<file path="src/rtl/stream_tz_counter.sv">
// Trailing zero/one count across a multi-word packet, least-significant word first.
// Latency: result valid the cycle after the din_last word is accepted.
// Backpressure: din_ready is low while a result is held; dout is held until dout_ready.
module stream_tz_counter #(
    parameter int DATA_WIDTH = 32,
    parameter int MAX_WORDS  = 4,
    localparam int CW = $clog2(DATA_WIDTH * MAX_WORDS) + 1
) (
    input  logic                  clk,
    input  logic                  reset,
    input  logic [DATA_WIDTH-1:0] din,
    input  logic                  din_valid,
    input  logic                  din_last,
    input  logic                  mode,
    output logic                  din_ready,
    output logic [CW-1:0]         dout,
    output logic                  dout_ovf,
    output logic                  dout_valid,
    input  logic                  dout_ready
);

    localparam int             WCW       = $clog2(MAX_WORDS + 1);
    localparam logic [WCW-1:0] WCNT_MAX  = WCW'(MAX_WORDS);
    localparam logic [CW-1:0]  WORD_BITS = CW'(DATA_WIDTH);
    localparam logic [CW-1:0]  ACC_MAX   = CW'(DATA_WIDTH * MAX_WORDS);

    typedef enum logic [1:0] {
        ACCUM = 2'd0,
        SKIP  = 2'd1,
        DONE  = 2'd2
    } state_t;

    state_t                state, state_nxt;
    logic [CW-1:0]         acc, acc_nxt;
    logic [WCW-1:0]        wcnt, wcnt_nxt;
    logic                  ovf, ovf_nxt;
    logic                  mode_q;
    logic                  mode_eff;
    logic                  accept;
    logic                  full;
    logic                  load_out;
    logic [DATA_WIDTH-1:0] tgt;
    logic                  hit;
    logic [CW-1:0]         hit_idx;

    assign din_ready  = (state != DONE);
    assign dout_valid = (state == DONE);
    assign accept     = din_valid && din_ready;
    assign full       = (wcnt == WCNT_MAX);

    // Only word 0 samples the mode pin; later words use the captured copy.
    assign mode_eff = (wcnt == '0) ? mode : mode_q;
    assign tgt      = mode_eff ? ~din : din;
    assign hit      = |tgt;

    // Lowest set bit of the target vector wins.
    always_comb begin
        hit_idx = '0;
        for (int i = DATA_WIDTH - 1; i >= 0; i--) begin
            if (tgt[i]) begin
                hit_idx = CW'(i);
            end
        end
    end

    always_comb begin
        state_nxt = state;
        acc_nxt   = acc;
        wcnt_nxt  = wcnt;
        ovf_nxt   = ovf;
        load_out  = 1'b0;
        case (state)
            ACCUM, SKIP: begin
                if (accept) begin
                    if (full) begin
                        ovf_nxt = 1'b1;
                    end else begin
                        wcnt_nxt = wcnt + 1'b1;
                    end
                    // Words past MAX_WORDS never contribute to the count.
                    if (state == ACCUM && !full) begin
                        if (hit) begin
                            acc_nxt   = acc + hit_idx;
                            state_nxt = SKIP;
                        end else begin
                            acc_nxt = acc + WORD_BITS;
                        end
                    end
                    if (din_last) begin
                        state_nxt = DONE;
                        load_out  = 1'b1;
                    end
                end
            end
            DONE: begin
                if (dout_ready) begin
                    state_nxt = ACCUM;
                    acc_nxt   = '0;
                    wcnt_nxt  = '0;
                    ovf_nxt   = 1'b0;
                end
            end
            default: begin
                state_nxt = ACCUM;
                acc_nxt   = '0;
                wcnt_nxt  = '0;
                ovf_nxt   = 1'b0;
            end
        endcase
    end

    always_ff @(posedge clk or posedge reset) begin
        if (reset) begin
            state    <= ACCUM;
            acc      <= '0;
            wcnt     <= '0;
            ovf      <= 1'b0;
            mode_q   <= 1'b0;
            dout     <= '0;
            dout_ovf <= 1'b0;
        end else begin
            state <= state_nxt;
            acc   <= acc_nxt;
            wcnt  <= wcnt_nxt;
            ovf   <= ovf_nxt;
            if (accept && wcnt == '0) begin
                mode_q <= mode;
            end
            if (load_out) begin
                dout     <= acc_nxt;
                dout_ovf <= ovf_nxt;
            end
        end
    end

    acc_bounded: assert property (@(posedge clk) disable iff (reset) acc <= ACC_MAX);

endmodule
</file>
<file path="config.mk">
export PLATFORM = asap7
export DESIGN_NAME = stream_tz_counter
export DESIGN_NICKNAME = d
export VERILOG_FILES = /design/src/rtl/stream_tz_counter.sv
export SDC_FILE = /design/constraint.sdc
export NUM_CORES = 1
export LEC_CHECK = 0
export ABC_CLOCK_PERIOD_IN_PS = 1229
export BUFFER_PORTS_ARGS = -buffer_cell BUFx2_ASAP7_75t_R
export CAP_MARGIN = 10
export CORE_MARGIN = 0.5
export CORE_UTILIZATION = 63
export CORNER = BC
export CTS_CLUSTER_SIZE = 10
export DETAILED_ROUTE_END_ITERATION = 7
export PLACE_DENSITY_LB_ADDON = 0.08
export SLEW_MARGIN = 0
export SYNTH_ARGS = -nofsm -noshare
export SYNTH_HDL_FRONTEND = slang
export SYNTH_SLANG_ARGS = --single-unit
export TNS_END_PERCENT = 50
</file>
<file path="constraint.sdc">
# times in ps, capacitances in fF
create_clock -name clk -period 1229 [get_ports clk]
set_input_delay 122.9 -clock clk [delete_from_list [all_inputs] [get_ports clk]]
set_output_delay 122.9 -clock clk [all_outputs]
set_load 2 [all_outputs]
</file>
# Word-level counts from Yosys, hierarchy flattened
# Index checks and enable logic that the tools add are counted.
[classes]
n_mux = 56
n_reduce_logical = 10
bitwise_logic = 1
n_eq_ne = 9
add_sub_neg = 3
[op_table]
columns = ["op", "n"]
rows = [
  ["two-way mux 8 bit", 35],
  ["two-way mux 32 bit", 1],
  ["NOT 32 bit", 1],
  ["OR reduction 32 bit", 1],
  ["one-hot mux 8 bit (2 select lines)", 1],
  ["two-way mux 2 bit", 5],
  ["two-way mux 3 bit", 3],
  ["adder 8 x 6 -> 8 bit, second input constant", 1],
  ["adder 8 bit", 1],
  ["two-way mux 1 bit", 7],
  ["!= test 2 bit, second input constant", 3],
  ["!= test 3 bit, second input constant", 2],
  ["one-hot mux 3 bit (2 select lines)", 1],
  ["two-way mux 5 bit", 1],
  ["one-hot mux 2 bit (2 select lines)", 1],
  ["AND reduction 4 bit", 1],
  ["adder 3 x 1 -> 3 bit, second input constant", 1],
  ["== test 3 bit, second input constant", 1],
  ["logical AND 1 bit", 3],
  ["logical NOT 3 bit", 1],
  ["AND reduction 3 bit", 1],
  ["== test 2 x 1 -> 1 bit, second input constant", 1],
  ["== test 2 bit, second input constant", 1],
  ["logical NOT 2 bit", 1],
  ["other kinds (4)", 4],
]
[word_totals]
input_bits = 38
wordCells = 86
register_bits = 24
out_inout_bits = 11

# Depth between registers and ports, before layout
# Gate-level depths: netlist of run 1.
[depth]
ltp_word = 40
mapped_depth = 20
depth_no_buf = 17

# Least setup slack after synthesis of run 1
# No wires, ideal clock.
[synth_path]
path_kind = "input port to flip-flop"
start = "input mode"
end = "register acc[6]"
slack_ps = 761.3
path_buffers = 3
path_stages = 19
setup_ps = 14.7
arrival_ps = 453.0
path_cell_list = "BUFx3 OR2x2 BUFx6f AND2x4 BUFx12f XNOR2x2 NAND2x1 OA211x2 OA31x2 OAI21x1 AND2x2 FAx1 INVx1 AO31x2 AO33x2 AO21x1 AND4x2 XNOR2x1 AO22x2"
[synth_via]
elab_chain_len = 39
word_cells_on_any_way = 40
[synth_rtl]
columns = ["item", "line", "source"]
rows = [
  ["start, declared", "14", "input logic mode,"],
  ["two-way mux 1 bit *", "52", "assign mode_eff = (wcnt == '0) ? mode : mode_q;"],
  ["two-way mux 32 bit *", "53", "assign tgt = mode_eff ? ~din : din;"],
  ["two-way mux 5 bit", "60", "if (tgt[i]) begin"],
  ["two-way mux 8 bit (31 in series)", "60", ""],
  ["adder 8 bit", "83", "acc_nxt = acc + hit_idx;"],
  ["two-way mux 8 bit *", "82", "if (hit) begin"],
  ["two-way mux 8 bit *", "81", "if (state == ACCUM && !full) begin"],
  ["two-way mux 8 bit *", "74", "if (accept) begin"],
  ["one-hot mux 8 bit (2 select lines) *", "72", "case (state)"],
  ["net acc_nxt[6]", "34", "logic [CW-1:0] acc, acc_nxt;"],
  ["end signal, assigned", "123", "acc <= acc_nxt;"],
  ["end, declared", "34", ""],
]
# The timed path passes the listed nets; every way through them passes the cells marked *.
# A chain may end at the register's enable or synchronous reset.

# Worst setup path after layout of run 1
[layout_path]
start = "register wcnt[0]"
end = "register acc[6]"
[layout_via]
elab_chain_len = 40
word_cells_on_any_way = 44
[layout_rtl]
columns = ["item", "line", "source"]
rows = [
  ["start, declared", "35", "logic [WCW-1:0] wcnt, wcnt_nxt;"],
  ["start signal, assigned", "124", "wcnt <= wcnt_nxt;"],
  ["logical NOT 3 bit", "52", ""],
  ["two-way mux 1 bit", "52", ""],
  ["two-way mux 32 bit", "53", ""],
  ["two-way mux 5 bit", "60", ""],
  ["two-way mux 8 bit (31 in series)", "60", ""],
  ["adder 8 bit", "83", ""],
  ["two-way mux 8 bit", "82", ""],
  ["two-way mux 8 bit *", "81", ""],
  ["two-way mux 8 bit *", "74", ""],
  ["one-hot mux 8 bit (2 select lines) *", "72", ""],
  ["net acc_nxt[6]", "34", ""],
]
# Marked as above.

==> impl_metrics.csv, run 1 <==
group,metric,value,unit
global_route,grt_pass1_wl,1240,um
worst_setup_path,worst-path-buf-inv,1,
sta,worst_pin_slew,146,ps
route,dr_wl_m4,63,um
route,first_iter_violations,32,
synth,avgSynthCellArea,0.117,sq um
die,die-area,82.7,sq um
place,io_buffers,48,
worst_setup_path,reg2reg_slack,768,ps
sta,min_period,461,ps
worst_setup_path,r2r-end,"acc[6]$_DFF_PP0_",
sta,fmax,2170,MHz
layout,final_common_cell,"INVx1",
global_route,grt_pass1_vias,3076,
sta,hold_violations,0,
sta,finalSetupTns,0,ps
sta,setup_viol,0,
clock_network,postCtsResizedCells,0,
synth,ys_types,45,
clock_network,cts_tree,"done",
worst_setup_path,crit_path_end_kind,"flip-flop",
synth,synthArstFlopShare,100,%
die,die_height,9.10,um
route,m2_length,269,um
layout,drive_gt1_share,36.5,%
layout,finalNetCount,456,
global_route,grtUsageTotal,11.5,%
synth,synth_area_leader_cell,"DFFASRHQNx1",
route,dr_wl_m3,379,um
worst_setup_path,cp_data_arrival_time,486,ps
synth,synth_ff_type,"DFFASRHQNx1",
clock_network,clk_path_buf_depth,2,
synth,ys_ff_latch,24,
clock_network,htreeDepth,1,
worst_setup_path,crit_fanout,24,
layout,areaGrowthSynthToFinish,12.6,%
power,p_leak,27.6,nW
clock_network,cts-root-buf,"BUFx2",
worst_setup_path,path_common_cell,"AND2x2",
route,vias,3318,
worst_setup_path,cp.required,1254,ps
min_path,min_from,"acc[3]$_DFF_PP0_",
synth,synth.area.top_cells,"DFFASRHQNx1 (22%), AO21x1 (7.2%), XNOR2x2 (7.0%)",
worst_setup_path,crit_family,"simple AND/OR/NAND/NOR gates",
route,drt-vias-per-instance,7.00,
job,drv_cap,0,
sta,final.setup_skew,4.25,ps
route,totalWireLength,726,um
worst_setup_path,slowest_delay,68,ps
die,initial_core_util,65.5,%
global_route,grt_max_degree,25,
die,num_rows,29,
synth,synth_cells,352,
place,hpwl,593,um
synth,synth_warnings,1,
sta,slew_headroom,54.2,%
clock_network,clk_latency,38,ps
sta,drv_slew,0,
clock_network,cts_sinks,24,
sta,whs,42.0,ps
min_path,min_path_type,"reg2reg",
route,routedWlPerCell,1.53,um
sta,rsz0062_at_grt,"no",
die,core,63.0,sq um
clock_network,numCtsBuffers,3,
min_path,hold_depth,1,
clock_network,clkTransAtPathRegs,32,ps
place,finalWeightedCongestion,0.535,
die,die_x,9.10,um
route,dr.pass1.iters,4,
worst_setup_path,worst_path_max_delay_cell,"DFFASRHQNx1",
worst_setup_path,r2r_start,"wcnt[0]$_DFFE_PP0P_",
die,io_pins,49,
worst_setup_path,critical_path.cell_chain,"NAND3x2 -> NAND2x1 -> AND2x4 -> XNOR2x2 -> AND2x2 -> OA211x2 -> OA31x2 -> OAI21x1 -> AND2x2 -> FAx1 -> INVx1 -> AO31x2 -> AO33x2 -> AO21x1 -> AND4x2 -> XNOR2x1 -> AO22x2",
clock_network,postCtsSetupRepairBufs,0,
sta,timing.final.crit_share,37.5,%
worst_setup_path,path_class,"reg2reg",
layout,antenna_cells,0,
min_path,hold_end,"acc[3]$_DFF_PP0_",
power,peakVddDrop,1.19,mV
global_route,globalRoute.totalOverflow,0,
clock_network,cts_hold_buf,0,
worst_setup_path,startpoint_type,"flip-flop",
route,ant_nets,0,
synth,netlist_area,41.3,sq um
run_status,status,"finished clean",
synth,yosysSeqAreaShare,22.0,%
layout,most-common-layout-cells,"INVx1 (55), BUFx2 (51), AO21x1 (34), AND3x1 (31), OA21x2 (26)",
synth,netlist.area_leader.share,22.0,%
worst_setup_path,reg2regPathDepth,17,
power,powerDensity,5070,nW/um^2
route,route.detailed.drc,0,
[cell type report]
cell class / count / area [sq um]
clock inverter: 1 / 0.0729
fill: 380 / 16.5
inverter: 55 / 2.41
timing repair buffer: 48 / 3.50
multi-input combinational: 261 / 28.5
clock buffer: 3 / 0.219
tie: 24 / 1.05
tap: 58 / 1.69
sequential: 24 / 9.10
[worst max-delay path by stage]
stage	from	end	slack [ps]	depth (start not counted)
floorplan	mode	acc[6]$_DFF_PP0_	761	19
global placement	mode	acc[6]$_DFF_PP0_	740	17
detailed placement	mode	acc[6]$_DFF_PP0_	737	17
CTS	wcnt[0]$_DFFE_PP0P_	acc[6]$_DFF_PP0_	770	17
global route	wcnt[0]$_DFFE_PP0P_	acc[6]$_DFF_PP0_	752	17
finish	wcnt[0]$_DFFE_PP0P_	acc[6]$_DFF_PP0_	768	17
[kinds of logic after synthesis]
family,synth area share (%)
AO/OA/AOI/OAI,27.2
adder cells (fa/ha/maj),0.494
AND/OR/NAND/NOR,31.0
other,0.106
buffers and inverters,8.90
XOR/XNOR,10.3
flip-flops,22.0
[cell usage after synthesis, drive strengths merged, types with 2 or more instances]
library cell,instances
AND2,17
AND3,31
AND4,8
AND5,6
AO21,38
AO22,7
AO221,3
AO31,2
AOI21,3
AOI22,3
BUF,11
DFFASRHQN,24
INV,55
NAND2,19
NOR2,23
NOR3,2
OA21,26
OA211,8
OA31,2
OAI21,3
OR2,10
OR3,9
OR4,5
OR5,3
XNOR2,25
[metrics by stage]
step	area [sq um]	utilization, %	setup slack [ps]	total power (W)	cells
after global routing	46.5	73.8	752	0.000244	474
after global placement	46.2	73.4	740	0.000220	470
after floorplan	42.3	-	761	0.000216	375
final	46.5	73.8	768	0.000236	474
after detailed placement	46.2	73.4	737	0.000223	470
after CTS	46.5	73.8	770	0.000236	474
[per-layer routing]
layer	vias to the layer above	track usage, %	share of wire [%]
M7	-	0	0
M6	0	0	0
M5	0	1.19	1.8
M4	27	1.76	8.7
M3	207	25.5	52
M2	1772	26.7	37
M1	1312	-	-
[flip-flops by register name, summed over array words and instances (netlist names)]
register / count
state: 2
dout_ovf: 1
ovf: 1
mode_q: 1
wcnt: 3
acc: 8
dout: 8
[power by group]
| part | switching, W | leakage, nW | internal, W | total [W] |
|---|---|---|---|---|
| sequential | 0.00000914 | 2.58 | 0.0000342 | 0.0000434 |
| clock | 0.00000941 | 0.179 | 0.00000382 | 0.0000132 |
| combinational | 0.0000897 | 24.8 | 0.0000893 | 0.000179 |
| total | 0.000108 | 27.6 | 0.000127 | 0.000236 |
No activity file was read; power rests on OpenSTA's default activity.
==> run 2: changes to the inputs <==
--- a/config.mk
+++ b/config.mk
@@ -5,11 +5,12 @@
 export SDC_FILE = /design/constraint.sdc
 export NUM_CORES = 1
 export LEC_CHECK = 0
-export ABC_CLOCK_PERIOD_IN_PS = 1229
+export ABC_AREA = 1
+export ABC_CLOCK_PERIOD_IN_PS = 440
 export BUFFER_PORTS_ARGS = -buffer_cell BUFx2_ASAP7_75t_R
 export CAP_MARGIN = 10
 export CORE_MARGIN = 0.5
-export CORE_UTILIZATION = 63
+export CORE_UTILIZATION = 58
 export CORNER = BC
 export CTS_CLUSTER_SIZE = 10
 export DETAILED_ROUTE_END_ITERATION = 7
==> constraint.sdc (replaced) <==
# times in ps, capacitances in fF
create_clock -name clk -period 440 [get_ports clk]
set_input_delay 44 -clock clk [delete_from_list [all_inputs] [get_ports clk]]
set_output_delay 44 -clock clk [all_outputs]
set_load 2 [all_outputs]
==> run 2 against run 1 <==
  * The run now ends with setup timing unresolved
  * Routed wire length fell by 14%
  * Non-clock buffer count rose by 25
  * First-iteration DRC count rose by 13%
  * Maximum frequency rose by 1.3%
  * Register-to-register slack got worse by 780 ps
  * Final cell count rose by 5.7%
  * Critical endpoint is now dout[6]$_DFFE_PP0P_
==> impl_metrics.csv, run 2 <==
group,metric,value,unit
run_status,status,"complete, but fails checks",
run_status,violations,"setup timing",
worst_setup_path,crit_fanout,9,
sta,hold_violations,0,
global_route,grt_max_degree,25,
sta,final.setup_skew,6.02,ps
die,die-area,85.9,sq um
min_path,min_path_type,"in2reg",
place,hpwl,520,um
synth,synth_ff_type,"DFFASRHQNx1",
die,initial_core_util,59.6,%
min_path,hold_end,"mode_q$_DFFE_PP0P_",
route,dr_wl_m4,42,um
synth,avgSynthCellArea,0.112,sq um
place,place_ws,-6.69,ps
synth,synth_comb_area_leader,"compound AO/OA/AOI/OAI gates",
place,placed_area,46.4,sq um
clock_network,cts_hold_buf,0,
die,io_pins,49,
layout,fin_area,47.4,sq um
min_path,hold_depth,2,
route,ant_nets,0,
synth,synth.most_common_cell,"INVx1",
power,power_frac_comb,82.3,%
job,drv_cap,0,
die,core,66.5,sq um
clock_network,cts_sinks,24,
synth,synth_area_leader_cell,"DFFASRHQNx1",
sta,whs,22.1,ps
synth,ys_types,36,
power,peakVddDrop,3.96,mV
clock_network,clk_path_buf_depth,2,
global_route,grt_pass1_wl,1130,um
power,p_int,0.000515,W
layout,antenna_cells,0,
die,die_height,9.27,um
worst_setup_path,path_class,"reg2reg",
synth,synth-simple-area-share,23.8,%
synth,synth_compound_area_share,26.7,%
clock_network,htreeDepth,1,
die,die_x,9.27,um
layout,final_common_cell,"INVx1",
global_route,grt_pass1_vias,2855,
sta,min_period,455,ps
sta,setup_ws,-14.8,ps
worst_setup_path,crit_path_end_kind,"flip-flop",
clock_network,numCtsBuffers,3,
clock_network,clk_latency,39,ps
synth,synth-xor-area-share,13.4,%
power,switchingPower,0.000499,W
place,finalWeightedCongestion,0.544,
synth,netlist_area,39.6,sq um
worst_setup_path,startpoint_type,"flip-flop",
sta,drv_slew,0,
synth,yosysSeqAreaShare,22.9,%
layout,fillCellCount,396,
place,placed_cells,490,
worst_setup_path,r2r-end,"dout[6]$_DFFE_PP0P_",
route,route.detailed.drc,0,
sta,rsz0062_at_grt,"yes",
global_route,globalRoute.totalOverflow,0,
clock_network,cts_tree,"done",
worst_setup_path,startpoint,"wcnt[1]$_DFFE_PP0P_",
synth,yosys.area_share.adder,0.515,%
clock_network,clkTransAtPathRegs,35,ps
clock_network,cts-root-buf,"BUFx2",
route,m2_length,250,um
sta,worst_pin_slew,149,ps
worst_setup_path,cp.required,473,ps
die,num_rows,30,
power,p_leak,27.1,nW
sta,fmax,2200,MHz
layout,reg_top3,"acc (8), dout (8), wcnt (3)",
min_path,min_from,"din_valid",
synth,synth_warnings,1,
global_route,grtUsageTotal,9.51,%
synth,netlist.area_leader.share,22.9,%
synth,ys_ff_latch,24,
sta,timing.final.crit_share,103,%
sta,slew_headroom,53.5,%
power,p_clk_share,3.6,%
place,io_buffers,48,
synth,synth_common_cells,"INVx1 (81), AO21x1 (33), XNOR2x2 (30), OAI21x1 (29), NOR2x1 (28)",
synth,synth_cells,355,
layout,drive_gt1_share,32.4,%
worst_setup_path,cp_data_arrival_time,488,ps
power,seqPwrFrac,14.1,%
synth,synth.area.top_cells,"DFFASRHQNx1 (23%), XNOR2x2 (12%), INVx1 (8.9%)",
synth,synthArstFlopShare,100,%
worst_setup_path,reg2reg_slack,-15,ps
power,powerDensity,21400,nW/um^2
sta,setup_viol,3,
worst_setup_path,reg2regPathDepth,27,
layout,areaGrowthSynthToFinish,19.7,%
worst_setup_path,r2r_start,"wcnt[1]$_DFFE_PP0P_",
layout,finalNetCount,481,
route,totalWireLength,625,um
layout,fin_cells,501,
route,first_iter_violations,36,
route,dr_wl_m3,321,um
layout,most-common-layout-cells,"INVx1 (80), BUFx2 (51), AO21x1 (33), XNOR2x2 (30), OAI21x1 (29)",
route,drt-vias-per-instance,5.97,
power,swShare,49.2,%
route,vias,2990,
route,dr.pass1.iters,2,
route,routedWlPerCell,1.25,um
run 2: cell types whose count changed after synthesis, moves of 9 or more:
cell	previous run	this run
AOI21x1	3	26
INVx1	55	81
OAI21x1	3	29
AND3x1	31	17
XNOR2x2	18	30
OR3x1	9	0
OA21x2	26	2
run 2: what timing repair did:
item | CTS | global route
resized for setup | 3 | 1
setup endpoints to repair | 2 | 8
pin swaps | 2 | 23
setup buffers | 0 | 7
run 2: final cells by class:
| cell class | instances | area [sq um] | area share, % |
|---|---|---|---|
| multi-input cells | 230 | 25.5 | 53.7 |
| flip-flops and latches | 24 | 9.10 | 19.2 |
| repair buffers | 73 | 5.89 | 12.4 |
| inverters | 86 | 3.86 | 8.14 |
| well taps | 60 | 1.75 | 3.69 |
| tie cells | 24 | 1.05 | 2.21 |
| clock buffers | 3 | 0.219 | 0.461 |
| clock inverters | 1 | 0.0729 | 0.154 |
run 2: how the worst max path moves through the flow:
stage	end	slack, ps
after detailed placement	dout[6]$_DFFE_PP0P_	-7
after global routing	dout[4]$_DFFE_PP0P_	-30
final	dout[6]$_DFFE_PP0P_	-15
after floorplan	dout[6]$_DFFE_PP0P_	-38
after CTS	dout[6]$_DFFE_PP0P_	-13
after global placement	dout[6]$_DFFE_PP0P_	-1
run 2: worst max-delay path: stages (launching register included):
cell and delay [ps]:
DFFASRHQNx1 58, NAND2x2 22, NOR3x2 15, NOR2x2 16, BUFx4f 21, XNOR2x2 28
INVx1 12, OAI21x1 11, AOI21x1 10, OAI21x1 9, AOI21x1 10, OAI21x1 9
AOI21x1 10, OAI21x1 8, AOI21x1 10, OAI21x1 9, AOI21x1 10, OAI21x1 9
NAND3x1 17, INVx1 12, FAx1 21, INVx1 9, AO21x1 15, AO21x1 17
AO21x1 19, AO21x1 15, AO32x1 24, AO21x1 17
run 2: stage by stage:
stage / util [%] / TNS (ps) / power [W]
2_1_floorplan: - / -117 / 0.000859
3_3_place_gp: 69.8 / -1.19 / 0.000951
3_5_place_dp: 69.8 / -10.4 / 0.000959
4_1_cts: 70.4 / -22.1 / 0.000999
5_1_grt: 71.4 / -129 / 0.00106
6_report: 71.4 / -29.9 / 0.00101
run 2: per-layer routing:
layer | vias to the layer above | share of wire, % | GRT usage (%)
M1 | 1253 | - | -
M4 | 30 | 6.7 | 1.99
M7 | - | 0 | 0
M6 | 0 | 0 | 0
M5 | 0 | 1.8 | 1.13
M3 | 138 | 51 | 20.7
M2 | 1569 | 40 | 22.0
run 2: cell families (layout without fill, tap and decap cells):
family,count (synthesis),after routing
AO/OA/AOI/OAI,99,99
XOR/XNOR,33,33
adder cells (fa/ha/maj),1,1
buffers and inverters,100,163
flip-flops,24,24
other,1,24
AND/OR/NAND/NOR,97,97
run 2: power by group through the flow:
stage,clock network (W),logic [W],registers [W]
3_3_place_gp,0,0.000807,0.000145
6_report,0.0000369,0.000833,0.000143
4_1_cts,0.0000369,0.000819,0.000143
3_5_place_dp,0,0.000813,0.000146
2_1_floorplan,0,0.000718,0.000141
5_1_grt,0.0000389,0.000875,0.000145
